===== config.mk =====
export PLATFORM = ihp-sg13g2
export DESIGN_NAME = mux_scan_ctrl
export DESIGN_NICKNAME = d
export VERILOG_FILES = /design/src/rtl/mux_scan_ctrl.sv
export SDC_FILE = /design/constraint.sdc
export NUM_CORES = 1
export LEC_CHECK = 0
export BUFFER_PORTS_ARGS = -buffer_cell sg13g2_buf_1
export CAP_MARGIN = 25
export CORE_MARGIN = 20
export CORE_UTILIZATION = 47
export CTS_BUF_LIST = sg13g2_buf_16
export CTS_CLUSTER_SIZE = 7
export DETAILED_ROUTE_END_ITERATION = 6
export GPL_TIMING_DRIVEN = 0
export PLACE_DENSITY = 0.7
export SLEW_MARGIN = 20
export SYNTH_ARGS = -nofsm -noshare
export SYNTH_HDL_FRONTEND = slang
export SYNTH_SLANG_ARGS = --single-unit

===== constraint.sdc =====
create_clock -name clock -period 1.9 [get_ports clock]
set_clock_uncertainty 0.2 [all_clocks]
set_input_delay 0 -clock clock [delete_from_list [all_inputs] [get_ports clock]]
set_output_delay 0 -clock clock [all_outputs]
set_load 0.005 [all_outputs]

===== src/rtl/mux_scan_ctrl.sv =====
// mux_scan_ctrl
//
// Walks the channels enabled by a mask through an 8:1 bit mux, lowest index
// first. It drives the mux select, waits SETTLE_CYCLES extra cycles per
// channel, then samples the returned bit into a result word. The finished word
// is offered on a valid/ready output port.
//
// Parameters:
//   SETTLE_CYCLES  extra wait cycles between a new select and its sample (0..3)
//
// Ports:
//   clock          single clock
//   reset          synchronous, active-high reset
//   io_start       start-scan pulse, accepted only while idle
//   io_mask        channel enables, captured on an accepted start
//   io_sel         channel select to the mux (0 when not scanning)
//   io_bit         mux output for the channel on io_sel
//   io_busy        high whenever the controller is not idle
//   io_out_valid   result word available
//   io_out_ready   consumer accepts the result
//   io_out_bits    bit i = sample of channel i, 0 for masked-off channels
//   io_out_count   number of channels sampled (0..8)
//   dbg_state_o    current FSM state (0 idle, 1 scan, 2 hold)
//
// Output handshake: a result transfers on every rising clock edge where
// io_out_valid and io_out_ready are both high. Once io_out_valid is raised,
// it and the result fields stay unchanged until that transfer happens.
// io_out_ready may be driven freely and has no combinational path to any
// output.

module mux_scan_ctrl #(
    parameter int unsigned SETTLE_CYCLES = 0
) (
    input  logic       clock,
    input  logic       reset,
    input  logic       io_start,
    input  logic [7:0] io_mask,
    output logic [2:0] io_sel,
    input  logic       io_bit,
    output logic       io_busy,
    output logic       io_out_valid,
    input  logic       io_out_ready,
    output logic [7:0] io_out_bits,
    output logic [3:0] io_out_count,
    output logic [1:0] dbg_state_o
);

    typedef enum logic [1:0] {
        ST_IDLE = 2'd0,
        ST_SCAN = 2'd1,
        ST_HOLD = 2'd2
    } state_t;

    localparam logic [1:0] SETTLE_LAST = 2'(SETTLE_CYCLES);

    state_t     state_q, state_d;
    logic [7:0] pend_q, pend_d;
    logic [1:0] cnt_q, cnt_d;
    logic [7:0] bits_q, bits_d;
    logic [3:0] count_q, count_d;

    logic [2:0] low_idx;
    logic [7:0] pend_after;

    // Lowest set bit of the pending mask; scanning downward lets the lowest
    // index win. Once a channel is sampled its bit is cleared, so the next
    // enabled channel is selected on the very next cycle with no dead cycle.
    always_comb begin
        low_idx = 3'd0;
        for (int i = 7; i >= 0; i--) begin
            if (pend_q[i]) begin
                low_idx = 3'(i);
            end
        end
    end

    assign pend_after = pend_q & ~(8'd1 << low_idx);

    always_ff @(posedge clock) begin
        if (reset) begin
            state_q <= ST_IDLE;
            pend_q  <= 8'd0;
            cnt_q   <= 2'd0;
            bits_q  <= 8'd0;
            count_q <= 4'd0;
        end else begin
            state_q <= state_d;
            pend_q  <= pend_d;
            cnt_q   <= cnt_d;
            bits_q  <= bits_d;
            count_q <= count_d;
        end
    end

    always_comb begin
        state_d = state_q;
        pend_d  = pend_q;
        cnt_d   = cnt_q;
        bits_d  = bits_q;
        count_d = count_q;
        case (state_q)
            ST_IDLE: begin
                bits_d  = 8'd0;
                count_d = 4'd0;
                cnt_d   = 2'd0;
                if (io_start) begin
                    pend_d  = io_mask;
                    // An empty mask has nothing to sample: report at once.
                    state_d = (io_mask != 8'd0) ? ST_SCAN : ST_HOLD;
                end
            end
            ST_SCAN: begin
                if (cnt_q == SETTLE_LAST) begin
                    bits_d[low_idx] = io_bit;
                    count_d         = count_q + 4'd1;
                    pend_d          = pend_after;
                    cnt_d           = 2'd0;
                    if (pend_after == 8'd0) begin
                        state_d = ST_HOLD;
                    end
                end else begin
                    cnt_d = cnt_q + 2'd1;
                end
            end
            ST_HOLD: begin
                if (io_out_ready) begin
                    state_d = ST_IDLE;
                end
            end
            default: begin
                state_d = ST_IDLE;
            end
        endcase
    end

    assign io_sel       = (state_q == ST_SCAN) ? low_idx : 3'd0;
    assign io_busy      = (state_q != ST_IDLE);
    assign io_out_valid = (state_q == ST_HOLD);
    assign io_out_bits  = bits_q;
    assign io_out_count = count_q;
    assign dbg_state_o  = state_q;

endmodule


==> run_summary.xml, run 1 <==
<?xml version="1.0" encoding="UTF-8"?>
<metrics>
  <group name="worst_setup_path">
    <metric name="kind_of_end_point_of_the_critical_path" unit="">register</metric>
    <metric name="critical_path_rt" unit="ns">1.72</metric>
    <metric name="cpLargestDelayFamily" unit="">buffers and inverters</metric>
    <metric name="crit_arrival" unit="ns">1.59</metric>
    <metric name="slowest_stage" unit="">sg13g2_dlygate4sd3_1</metric>
    <metric name="worst-path-max-fanout" unit="">8</metric>
    <metric name="criticalPathCategory" unit="">reg2reg</metric>
    <metric name="crit_buf_inv" unit="">3</metric>
    <metric name="start_kind" unit="">register</metric>
    <metric name="critical_path.max_stage_delay" unit="ns">0.39</metric>
    <metric name="worstPathCellList" unit="">buf_1 -&gt; buf_1 -&gt; or4_1 -&gt; nor3_1 -&gt; nor3_1 -&gt; o21ai_1 -&gt; a21oi_1 -&gt; dlygate4sd3_1</metric>
  </group>
  <group name="sta">
    <metric name="achievable-frequency" unit="GHz">0.562</metric>
    <metric name="worst_pin_slew" unit="ns">0.276</metric>
    <metric name="layout_worst_path_cycle_share" unit="%">93.6</metric>
    <metric name="accumulated_negative_setup_slack" unit="ns">0</metric>
    <metric name="slew_viol_final" unit="">0</metric>
    <metric name="drv_fanout" unit="">0</metric>
    <metric name="period_minus_slack" unit="ns">1.78</metric>
    <metric name="worst_slew_margin_rel" unit="%">89.0</metric>
    <metric name="final_setup_slack_of_the_worst_path" unit="ns">0.122</metric>
    <metric name="final-setup-viol-count" unit="">0</metric>
    <metric name="final_hold_viol_count" unit="">0</metric>
    <metric name="rsz0062_at_grt" unit="">false</metric>
  </group>
  <group name="drt">
    <metric name="finalWirelength" unit="µm">6720</metric>
    <metric name="detailedRoute.firstIterationViolations" unit="">136</metric>
    <metric name="first_pass_iteration_count_of_the_detailed_router" unit="">4</metric>
    <metric name="routed_wl_per_cell" unit="µm">23.7</metric>
    <metric name="drt-vias-per-instance" unit="">6.12</metric>
    <metric name="route.antenna.remaining_nets" unit="">0</metric>
    <metric name="detail_route.drc_violations" unit="">0</metric>
    <metric name="route.vias.total" unit="">1731</metric>
  </group>
  <group name="power">
    <metric name="ir_drop" unit="mV">5.37</metric>
    <metric name="combPwrFrac" unit="%">35.9</metric>
    <metric name="clock_power_share" unit="%">25.1</metric>
    <metric name="sw_frac_of_total" unit="%">32.1</metric>
    <metric name="switching_power_total" unit="mW">0.684</metric>
    <metric name="cell_internal_pwr" unit="mW">1.45</metric>
    <metric name="power_leakage" unit="nW">130</metric>
    <metric name="pwr-share-seq" unit="%">39.1</metric>
    <metric name="p_per_area" unit="nW/µm²">576</metric>
  </group>
  <group name="synthesis">
    <metric name="netlist.top_cell.by_area" unit="">sg13g2_dfrbpq_1</metric>
    <metric name="syn_inst" unit="">197</metric>
    <metric name="synth.distinct_cells" unit="">26</metric>
    <metric name="synthTopCellsByArea" unit="">sg13g2_dfrbpq_1, sg13g2_o21ai_1, sg13g2_a21oi_1, sg13g2_nor2_1, sg13g2_a22oi_1</metric>
    <metric name="dominantRegCellSynth" unit="">sg13g2_dfrbpq_1</metric>
    <metric name="yosys_warn_count" unit="">1</metric>
    <metric name="synth-seq-area-share" unit="%">42.8</metric>
    <metric name="postSynthRegisterBits" unit="">24</metric>
    <metric name="synthDominantCellAreaShare" unit="%">42.8</metric>
    <metric name="synth_area" unit="µm²">2750</metric>
    <metric name="syn_avg_cell_area" unit="µm²">13.9</metric>
  </group>
  <group name="clocking">
    <metric name="tritoncts" unit="">built</metric>
    <metric name="cts_root_buf" unit="">sg13g2_buf_16</metric>
    <metric name="clk_pin_slew_worst_paths" unit="ns">0.02</metric>
    <metric name="cts_buffer_depth" unit="">2</metric>
    <metric name="cts_repair_resizes" unit="">0</metric>
    <metric name="clock-sinks" unit="">24</metric>
    <metric name="insertion_delay" unit="ns">0.13</metric>
    <metric name="tritoncts.num_buffers" unit="">5</metric>
    <metric name="htree_levels" unit="">2</metric>
  </group>
  <group name="die">
    <metric name="fp.dieW" unit="µm">116</metric>
    <metric name="core_area" unit="µm²">5450</metric>
    <metric name="num_rows" unit="">19</metric>
    <metric name="initial_core_util" unit="%">50.4</metric>
    <metric name="die_area" unit="µm²">13600</metric>
    <metric name="tap-cell-count" unit="">0</metric>
    <metric name="num_io_pins" unit="">32</metric>
    <metric name="die-height" unit="µm">116</metric>
  </group>
  <group name="job">
    <metric name="max-cap-violations" unit="">0</metric>
  </group>
  <group name="global_route">
    <metric name="groute.usage.overall" unit="%">6.99</metric>
    <metric name="grt_first_pass_wirelength" unit="µm">10800</metric>
    <metric name="grt_max_degree" unit="">9</metric>
    <metric name="grt_remaining_overflow" unit="">0</metric>
    <metric name="antenna_found_initial" unit="">0</metric>
    <metric name="grt_pass1_vias" unit="">1692</metric>
  </group>
  <group name="finish">
    <metric name="final_nets" unit="">298</metric>
    <metric name="fillers" unit="">289</metric>
    <metric name="multi_input_combinational_cell_area" unit="µm²">1440</metric>
    <metric name="antenna_cells" unit="">0</metric>
    <metric name="post_layout_nonfiller_instances" unit="">283</metric>
    <metric name="sequential_standard_cell_area" unit="µm²">1180</metric>
    <metric name="area_delta_synth_final" unit="%">34.6</metric>
    <metric name="post_route_cells_drive_above_1_share" unit="%">3.18</metric>
  </group>
  <group name="placed_design">
    <metric name="dpl.cell_count" unit="">262</metric>
    <metric name="dpl.hpwl" unit="µm">5090</metric>
    <metric name="numPortBuffers" unit="">30</metric>
    <metric name="place.gp.congestion" unit="">0.511</metric>
    <metric name="detailedPlace.worstSlack" unit="ns">0.275</metric>
  </group>
  <group name="outcome">
    <metric name="status" unit="">completed</metric>
  </group>
  <group name="worst_hold_path">
    <metric name="min_path_type" unit="">reg2reg</metric>
  </group>
</metrics>
synth_stat cells (all sizes together) (4+ instances only):
library cell / instances
nand2b: 4
nand3: 8
a22oi: 11
and2: 4
inv: 8
a21o: 4
nand4: 4
and3: 4
buf: 11
nor2b: 5
nor4: 5
nor2: 25
nor3: 7
nand2: 12
a21oi: 23
o21ai: 25
dfrbpq: 24
a221oi: 5
or2: 5
state kept, by name, summed over array words and instances (netlist names):
| register | flops |
|---|---|
| io_out_bits | 8 |
| cnt_q | 2 |
| pend_q | 8 |
| io_out_count | 4 |
| dbg_state_o | 2 |
routing by layer:
| metal | wire length (µm) | track usage [%] | vias up | part of all wire, % |
|---|---|---|---|---|
| Metal1 | - | - | 883 | - |
| Metal3 | 2740 | 10.0 | 77 | 41 |
| Metal4 | 481 | 0 | 0 | 7.2 |
| Metal5 | 0 | 0 | - | 0 |
| Metal2 | 3500 | 19.1 | 771 | 52 |
kinds of logic (layout without fill, tap and decap cells):
group / after synthesis / count (layout) / share of synthesized area (%)
buf+inv: 19 / 82 / 4.62
compound gates: 68 / 68 / 24.7
flops: 24 / 24 / 42.8
simple gates: 85 / 85 / 27.6
other cells: 1 / 24 / 0.264
metrics by stage:
step,utilization [%],hold slack (ns),area (µm²),power [mW]
after floorplan,-,-0.0816,2910,1.32
after global placement,57.5,0.0124,3130,1.52
after detailed placement,59.1,0.0173,3220,1.56
after CTS,67.8,0.0983,3690,2.13
after global routing,67.9,0.111,3700,2.25
final,67.9,0.0938,3700,2.13
worst paths after layout:
kind,startpoint,end,slack [ns],cells after the start
max,pend_q[2],io_out_bits[0],0.12,8
min,io_out_bits[2],io_out_bits[2],0.09,2
max reg2reg,pend_q[2],io_out_bits[0],0.12,8
min reg2reg,io_out_bits[2],io_out_bits[2],0.09,2
cell type report:
type,count,share of cell area [%]
Tie cell,24,4.71
Buffer,11,2.21
Timing Repair Buffer,58,15.1
Inverter,8,1.23
Sequential cell,24,31.8
Clock buffer,5,6.13
Multi-Input combinational cell,153,38.9
worst reg2reg max path: cells and delay by family, from the launching register on:
kind,cells,stage delay (ns)
simple gates,3,0.46
buf+inv,3,0.64
flops,1,0.19
compound gates,2,0.17
cell usage in the layout, fill, tap and decap left out, drive strengths merged:
cell type / count
and3: 4
nor2: 25
nor4: 5
a21o: 4
or4: 1
nand3: 8
nand2b: 4
dlygate4sd3: 15
nor3: 7
a21oi: 23
dfrbpq: 24
tiehi: 24
nor2b: 5
or2: 5
nand3b: 1
a22oi: 11
and2: 4
nand4: 4
buf: 59
o21ai: 25
inv: 8
nand2: 12
a221oi: 5
power by group through the flow:
| stage | Clock [mW] | Sequential [mW] | Combinational, mW |
|---|---|---|---|
| floorplan | 0 | 0.830 | 0.488 |
| global placement | 0 | 0.844 | 0.674 |
| detailed placement | 0 | 0.836 | 0.724 |
| CTS | 0.542 | 0.830 | 0.753 |
| global route | 0.561 | 0.841 | 0.848 |
| finish | 0.534 | 0.832 | 0.764 |
repair_timing:
item,4_1_cts,5_1_grt
endpoints found under the hold margin,17,0
hold buffers,15,0
setup buffers,0,1
setup endpoints to repair,0,1
Power figures use the tool's default switching activity.
==> run 2: changes to the inputs <==
Settings changed: BUFFER_PORTS_ARGS -buffer_cell sg13g2_buf_1 to not set, CELL_PAD_IN_SITES_DETAIL_PLACEMENT set to 0, CELL_PAD_IN_SITES_GLOBAL_PLACEMENT set to 2, CORE_UTILIZATION 47 to 39, DONT_BUFFER_PORTS set to 1, PLACE_DENSITY 0.7 to not set, PLACE_DENSITY_LB_ADDON set to 0.1, SKIP_CTS_REPAIR_TIMING set to 1.
==> run 2 against run 1 <==
- largest power group unchanged
- the run now ends with negative hold slack unresolved
- maximum frequency rose by 6.4%
- largest cell class unchanged
- sequential share of layout area rose by 2.3 points
- worst setup slack improved by 0.11 ns
==> run_summary.xml, run 2 (synthesis gave the netlist of run 1 again) <==
<?xml version="1.0" encoding="UTF-8"?>
<metrics>
  <group name="outcome">
    <metric name="status" unit="">finished, violations left</metric>
    <metric name="violated_checks" unit="">negative hold slack</metric>
  </group>
  <group name="power">
    <metric name="power_leakage" unit="nW">215</metric>
    <metric name="switching_power_total" unit="mW">0.680</metric>
    <metric name="sw_frac_of_total" unit="%">32.4</metric>
    <metric name="combPwrFrac" unit="%">34.2</metric>
    <metric name="ir_drop" unit="mV">2.98</metric>
    <metric name="clock_power_share" unit="%">25.3</metric>
    <metric name="cell_internal_pwr" unit="mW">1.42</metric>
    <metric name="p_per_area" unit="nW/µm²">608</metric>
    <metric name="fin_total_pwr" unit="mW">2.10</metric>
    <metric name="pwr-share-seq" unit="%">40.4</metric>
  </group>
  <group name="sta">
    <metric name="period_minus_slack" unit="ns">1.67</metric>
    <metric name="rsz0062_at_grt" unit="">false</metric>
    <metric name="achievable-frequency" unit="GHz">0.598</metric>
    <metric name="layout_worst_path_cycle_share" unit="%">88.0</metric>
    <metric name="worst_slew_margin_rel" unit="%">84.0</metric>
    <metric name="worst_pin_slew" unit="ns">0.401</metric>
    <metric name="fin_hold_ws" unit="ns">-0.0111</metric>
    <metric name="final_hold_viol_count" unit="">1</metric>
    <metric name="drv_fanout" unit="">0</metric>
    <metric name="accumulated_negative_setup_slack" unit="ns">0</metric>
    <metric name="final-setup-viol-count" unit="">0</metric>
    <metric name="slew_viol_final" unit="">0</metric>
  </group>
  <group name="job">
    <metric name="max-cap-violations" unit="">0</metric>
  </group>
  <group name="die">
    <metric name="num_io_pins" unit="">32</metric>
    <metric name="die-height" unit="µm">124</metric>
    <metric name="tap-cell-count" unit="">0</metric>
    <metric name="initial_core_util" unit="%">41.4</metric>
    <metric name="core_area" unit="µm²">6630</metric>
    <metric name="num_rows" unit="">21</metric>
    <metric name="die_area" unit="µm²">15400</metric>
    <metric name="fp.dieW" unit="µm">124</metric>
  </group>
  <group name="finish">
    <metric name="leading_cell_types_in_the_layout_fill_and_taps_excluded" unit="">sg13g2_nor2_1, sg13g2_o21ai_1, sg13g2_dfrbpq_1, sg13g2_tiehi, sg13g2_a21oi_1</metric>
    <metric name="post_layout_nonfiller_instances" unit="">250</metric>
    <metric name="antenna_cells" unit="">0</metric>
    <metric name="area_delta_synth_final" unit="%">25.6</metric>
    <metric name="layout.core_utilization" unit="%">52.0</metric>
    <metric name="final_nets" unit="">265</metric>
    <metric name="post_route_cells_drive_above_1_share" unit="%">3.60</metric>
  </group>
  <group name="worst_setup_path">
    <metric name="cpLargestDelayFamily" unit="">simple AND/OR/NAND/NOR gates</metric>
    <metric name="critical_path.max_stage_delay" unit="ns">0.36</metric>
    <metric name="crit_arrival" unit="ns">1.47</metric>
    <metric name="crit_buf_inv" unit="">3</metric>
    <metric name="worst-path-max-fanout" unit="">8</metric>
    <metric name="worstPathCellList" unit="">buf_2 -&gt; inv_2 -&gt; buf_1 -&gt; nand2_2 -&gt; nor4_2 -&gt; nand4_1 -&gt; a21oi_1</metric>
    <metric name="critical_path_rt" unit="ns">1.70</metric>
    <metric name="criticalPathCategory" unit="">reg2reg</metric>
    <metric name="start_kind" unit="">register</metric>
    <metric name="slowest_stage" unit="">sg13g2_nor4_2</metric>
    <metric name="reg2reg_setup_slack" unit="ns">0.23</metric>
    <metric name="cp-startpoint" unit="">dbg_state_o[1]</metric>
    <metric name="critical_path.reg2reg.startpoint" unit="">dbg_state_o[1]</metric>
    <metric name="kind_of_end_point_of_the_critical_path" unit="">register</metric>
  </group>
  <group name="global_route">
    <metric name="grt_pass1_vias" unit="">1528</metric>
    <metric name="grt_remaining_overflow" unit="">0</metric>
    <metric name="groute.usage.overall" unit="%">6.02</metric>
    <metric name="grt_first_pass_wirelength" unit="µm">10400</metric>
    <metric name="antenna_found_initial" unit="">0</metric>
    <metric name="grt_max_degree" unit="">10</metric>
  </group>
  <group name="drt">
    <metric name="route.antenna.remaining_nets" unit="">0</metric>
    <metric name="drt-vias-per-instance" unit="">6.44</metric>
    <metric name="finalWirelength" unit="µm">6830</metric>
    <metric name="first_pass_iteration_count_of_the_detailed_router" unit="">4</metric>
    <metric name="route.vias.total" unit="">1610</metric>
    <metric name="routed_wl_per_cell" unit="µm">27.3</metric>
    <metric name="detailedRoute.firstIterationViolations" unit="">96</metric>
    <metric name="detail_route.drc_violations" unit="">0</metric>
  </group>
  <group name="clocking">
    <metric name="clk_pin_slew_worst_paths" unit="ns">0.02</metric>
    <metric name="cts_root_buf" unit="">sg13g2_buf_16</metric>
    <metric name="htree_levels" unit="">2</metric>
    <metric name="tritoncts.num_buffers" unit="">5</metric>
    <metric name="cts_buffer_depth" unit="">2</metric>
    <metric name="insertion_delay" unit="ns">0.13</metric>
    <metric name="clock-sinks" unit="">24</metric>
    <metric name="tritoncts" unit="">built</metric>
  </group>
  <group name="worst_hold_path">
    <metric name="worst_hold_startpoint" unit="">io_mask[5]</metric>
    <metric name="min_path_type" unit="">in2reg</metric>
  </group>
  <group name="placed_design">
    <metric name="dpl.cell_count" unit="">231</metric>
    <metric name="dpl.hpwl" unit="µm">5320</metric>
    <metric name="numPortBuffers" unit="">0</metric>
    <metric name="place.gp.congestion" unit="">0.501</metric>
  </group>
</metrics>
==> run 2: cell types whose count changed in the layout (fill, tap and decap cells not counted), sizes merged <==
cell / before / now
buf: 59 / 27
dlygate4sd3: 15 / 14
==> run 2: final cells by class <==
class	count	area (µm²)
fillers	395	3180
tie cells	24	174
multi-input cells	153	1440
clock buffers	5	227
repair buffers	25	308
flip-flops and latches	24	1180
plain buffers	11	81.6
inverters	8	45.4
==> run 2: final timing paths <==
| kind | endpoint | depth (start not counted) |
|---|---|---|
| max reg2reg | io_out_bits[5] | 7 |
| min | dbg_state_o[0] | 3 |
| max | io_out_bits[5] | 7 |
| min reg2reg | io_out_bits[1] | 2 |
==> run 2: stage by stage <==
| step | worst slack [ns] | area (µm²) |
|---|---|---|
| 6_report | 0.229 | 3450 |
| 5_1_grt | 0.0586 | 3450 |
| 4_1_cts | 0.192 | 3220 |
| 3_5_place_dp | 0.200 | 2990 |
| 2_1_floorplan | 0.572 | 2910 |
| 3_3_place_gp | 0.281 | 2910 |
==> run 2: power groups by stage <==
stage	Clock, mW	Sequential [mW]	Combinational [mW]
finish	0.531	0.848	0.718
detailed placement	0	0.854	0.686
global placement	0	0.851	0.647
floorplan	0	0.830	0.488
global route	0.554	0.857	0.806
CTS	0.542	0.849	0.688
==> run 2: metal layers <==
metal | track usage (%) | routed length (µm) | share of wire, % | up-vias
Metal3 | 8.91 | 2850 | 42 | 44
Metal1 | - | - | - | 810
Metal4 | 0.152 | 222 | 3.3 | 2
Metal2 | 15.9 | 3740 | 55 | 754
Metal5 | 0 | 11 | 0.16 | -
==> run 2: worst register-to-register path: stages, from the launching register on <==
cell	delay [ns]
sg13g2_dfrbpq_1	0.18
sg13g2_buf_2	0.12
sg13g2_inv_2	0.04
sg13g2_buf_1	0.16
sg13g2_nand2_2	0.19
sg13g2_nor4_2	0.36
sg13g2_nand4_1	0.19
sg13g2_a21oi_1	0.10
==> run 3: changes to the inputs <==
Settings changed: ABC_AREA set to 1, CORE_UTILIZATION 39 to 38.
==> run 3 against run 2 <==
- routed wire length shrank 15%
- sequential share of layout area is 1.1 points higher
- flip-flop and latch count stayed put
- largest power group unchanged
- the flow still finishes with violations (negative hold slack)
- largest cell class unchanged
- synthesized area is 1.3% lower
- critical endpoint is now pend_q[3]
==> run_summary.xml, run 3 <==
<?xml version="1.0" encoding="UTF-8"?>
<metrics>
  <group name="synthesis">
    <metric name="synth_area" unit="µm²">2710</metric>
    <metric name="postSynthRegisterBits" unit="">24</metric>
    <metric name="ys_top_cells_by_count" unit="">sg13g2_nand2_1, sg13g2_a21oi_1, sg13g2_inv_1, sg13g2_dfrbpq_1, sg13g2_nor2_1</metric>
    <metric name="synthTopCellsByArea" unit="">sg13g2_dfrbpq_1, sg13g2_nand2_1, sg13g2_a21oi_1, sg13g2_inv_1, sg13g2_o21ai_1</metric>
    <metric name="syn_avg_cell_area" unit="µm²">13.4</metric>
    <metric name="synth-seq-area-share" unit="%">43.3</metric>
    <metric name="yosys_warn_count" unit="">1</metric>
    <metric name="synthDominantCellAreaShare" unit="%">43.3</metric>
    <metric name="synth.distinct_cells" unit="">24</metric>
    <metric name="post-synth-top-count-cell" unit="">sg13g2_nand2_1</metric>
    <metric name="syn_inst" unit="">203</metric>
    <metric name="netlist.top_cell.by_area" unit="">sg13g2_dfrbpq_1</metric>
    <metric name="dominantRegCellSynth" unit="">sg13g2_dfrbpq_1</metric>
  </group>
  <group name="clocking">
    <metric name="cts_root_buf" unit="">sg13g2_buf_16</metric>
    <metric name="clock-sinks" unit="">24</metric>
    <metric name="clk_pin_slew_worst_paths" unit="ns">0.02</metric>
    <metric name="cts_buffer_depth" unit="">2</metric>
    <metric name="tritoncts" unit="">built</metric>
    <metric name="insertion_delay" unit="ns">0.13</metric>
    <metric name="htree_levels" unit="">2</metric>
    <metric name="tritoncts.num_buffers" unit="">5</metric>
  </group>
  <group name="drt">
    <metric name="routed_wl_per_cell" unit="µm">23.2</metric>
    <metric name="route.metal3.wl" unit="µm">2360</metric>
    <metric name="route.vias.total" unit="">1393</metric>
    <metric name="detailedRoute.firstIterationViolations" unit="">73</metric>
    <metric name="finalWirelength" unit="µm">5780</metric>
    <metric name="dr_wl_metal4" unit="µm">112</metric>
    <metric name="route.antenna.remaining_nets" unit="">0</metric>
    <metric name="detail_route.drc_violations" unit="">0</metric>
    <metric name="first_pass_iteration_count_of_the_detailed_router" unit="">4</metric>
    <metric name="drt-vias-per-instance" unit="">5.59</metric>
    <metric name="route.layer.metal2.wl" unit="µm">3310</metric>
  </group>
  <group name="outcome">
    <metric name="violated_checks" unit="">negative hold slack</metric>
    <metric name="status" unit="">finished, violations left</metric>
  </group>
  <group name="worst_setup_path">
    <metric name="crit-reg2reg-capture" unit="">pend_q[3]</metric>
    <metric name="critical_path.max_stage_delay" unit="ns">0.23</metric>
    <metric name="reg2reg_path_depth" unit="">11</metric>
    <metric name="critical_path.reg2reg.startpoint" unit="">dbg_state_o[0]</metric>
    <metric name="critical_path_rt" unit="ns">1.69</metric>
    <metric name="worstPathCellList" unit="">inv_1 -&gt; nor2_2 -&gt; buf_1 -&gt; inv_2 -&gt; a21oi_2 -&gt; a21oi_2 -&gt; nand2_2 -&gt; buf_8 -&gt; buf_1 -&gt; a21oi_1 -&gt; a221oi_1</metric>
    <metric name="worst-path-max-fanout" unit="">8</metric>
    <metric name="kind_of_end_point_of_the_critical_path" unit="">register</metric>
    <metric name="slowest_stage" unit="">sg13g2_dfrbpq_1</metric>
    <metric name="reg2reg_setup_slack" unit="ns">0.20</metric>
    <metric name="crit_arrival" unit="ns">1.49</metric>
    <metric name="criticalPathCategory" unit="">reg2reg</metric>
    <metric name="start_kind" unit="">register</metric>
  </group>
  <group name="worst_hold_path">
    <metric name="min_path_type" unit="">in2reg</metric>
    <metric name="worst_hold_startpoint" unit="">io_mask[6]</metric>
    <metric name="cell_depth_of_the_worst_min_delay_path" unit="">5</metric>
    <metric name="hold_path_end" unit="">dbg_state_o[1]</metric>
  </group>
  <group name="finish">
    <metric name="final_nets" unit="">264</metric>
    <metric name="post_layout_nonfiller_instances" unit="">249</metric>
    <metric name="area_delta_synth_final" unit="%">23.1</metric>
    <metric name="antenna_cells" unit="">0</metric>
    <metric name="mostFrequentLayoutCell" unit="">sg13g2_nand2_1</metric>
    <metric name="leading_cell_types_in_the_layout_fill_and_taps_excluded" unit="">sg13g2_nand2_1, sg13g2_inv_1, sg13g2_a21oi_1</metric>
    <metric name="post_route_cells_drive_above_1_share" unit="%">13.3</metric>
  </group>
  <group name="sta">
    <metric name="worst_pin_slew" unit="ns">0.223</metric>
    <metric name="final_hold_viol_count" unit="">2</metric>
    <metric name="achievable-frequency" unit="GHz">0.588</metric>
    <metric name="worst_slew_margin_rel" unit="%">91.1</metric>
    <metric name="fin_hold_ws" unit="ns">-0.00949</metric>
    <metric name="layout_worst_path_cycle_share" unit="%">89.5</metric>
    <metric name="drv_fanout" unit="">0</metric>
    <metric name="final-setup-viol-count" unit="">0</metric>
    <metric name="accumulated_negative_setup_slack" unit="ns">0</metric>
    <metric name="slew_viol_final" unit="">0</metric>
    <metric name="rsz0062_at_grt" unit="">false</metric>
    <metric name="period_minus_slack" unit="ns">1.70</metric>
  </group>
  <group name="placed_design">
    <metric name="numPortBuffers" unit="">0</metric>
    <metric name="dpl.hpwl" unit="µm">4760</metric>
    <metric name="place.gp.congestion" unit="">0.500</metric>
    <metric name="dpl.cell_count" unit="">233</metric>
  </group>
  <group name="die">
    <metric name="fp.dieW" unit="µm">124</metric>
    <metric name="num_rows" unit="">21</metric>
    <metric name="die-height" unit="µm">124</metric>
    <metric name="tap-cell-count" unit="">0</metric>
    <metric name="core_area" unit="µm²">6670</metric>
    <metric name="num_io_pins" unit="">32</metric>
    <metric name="initial_core_util" unit="%">40.7</metric>
    <metric name="die_area" unit="µm²">15500</metric>
  </group>
  <group name="power">
    <metric name="power_leakage" unit="nW">222</metric>
    <metric name="p_per_area" unit="nW/µm²">698</metric>
    <metric name="ir_drop" unit="mV">6.82</metric>
  </group>
  <group name="job">
    <metric name="max-cap-violations" unit="">0</metric>
  </group>
  <group name="global_route">
    <metric name="grt_remaining_overflow" unit="">0</metric>
    <metric name="groute.usage.overall" unit="%">5.22</metric>
    <metric name="grt_pass1_vias" unit="">1351</metric>
    <metric name="grt_max_degree" unit="">9</metric>
    <metric name="grt_first_pass_wirelength" unit="µm">8870</metric>
    <metric name="antenna_found_initial" unit="">0</metric>
  </group>
</metrics>
-- run 3: routing by layer --
| metal | share of wire, % | track usage [%] | up-vias |
|---|---|---|---|
| Metal1 | - | - | 749 |
| Metal2 | 57 | 13.6 | 618 |
| Metal3 | 41 | 7.99 | 26 |
| Metal4 | 1.9 | 0 | 0 |
| Metal5 | 0 | 0 | - |
-- run 3: worst max path at each step --
| stage | start | end | slack, ns | cells after the start |
|---|---|---|---|---|
| after floorplan | dbg_state_o[1] | dbg_state_o[1] | 0.66 | 12 |
| after global placement | dbg_state_o[0] | io_out_bits[6] | 0.41 | 8 |
| after detailed placement | dbg_state_o[1] | pend_q[6] | 0.08 | 9 |
| after CTS | dbg_state_o[1] | pend_q[6] | 0.06 | 9 |
| after global routing | dbg_state_o[0] | pend_q[2] | 0.01 | 11 |
| final | dbg_state_o[0] | pend_q[3] | 0.20 | 11 |
-- run 3: kinds of logic after synthesis --
kind of cell,count (synthesis),share of synthesized area [%]
AOI/OAI and AO/OA,49,18.2
xor gates and xnor gates,1,0.535
buffers and inverters,37,8.83
DFF,24,43.3
other,1,0.268
and+or+nand+nor,91,28.8
-- run 3: where the power goes --
part / internal (mW) / switching [mW]
Clock: 0.383 / 0.153
Combinational: 0.326 / 0.550
Sequential: 0.841 / 0.0771
-- run 3: critical path, delay by kind of cell, from the launching register on --
family                 cells  cell delay [ns]
buffers and inverters      5             0.58
DFF                        1             0.23
AOI/OAI and AO/OA          4             0.36
and+or+nand+nor            2             0.17
-- run 3: per-stage QoR --
| step | worst slack [ns] | hold slack (ns) | total power [mW] | instance area (µm²) | util, % |
|---|---|---|---|---|---|
| final | 0.200 | -0.00949 | 2.33 | 3340 | 50.1 |
| after global routing | 0.0140 | 0.0204 | 2.48 | 3340 | 50.1 |
| after CTS | 0.0612 | -0.215 | 2.32 | 3160 | 47.3 |
| after detailed placement | 0.0761 | -0.0673 | 1.77 | 2930 | 43.9 |
| after floorplan | 0.660 | -0.0816 | 1.56 | 2880 | - |
| after global placement | 0.409 | -0.0718 | 1.74 | 2880 | 43.2 |
-- run 3: layout make-up --
type / count / area (µm²)
fillers: 416 / 3330
inverters: 31 / 176
plain buffers: 6 / 63.5
multi-input cells: 141 / 1290
clock buffers: 5 / 227
flip-flops and latches: 24 / 1180
repair buffers: 18 / 234
tie cells: 24 / 174
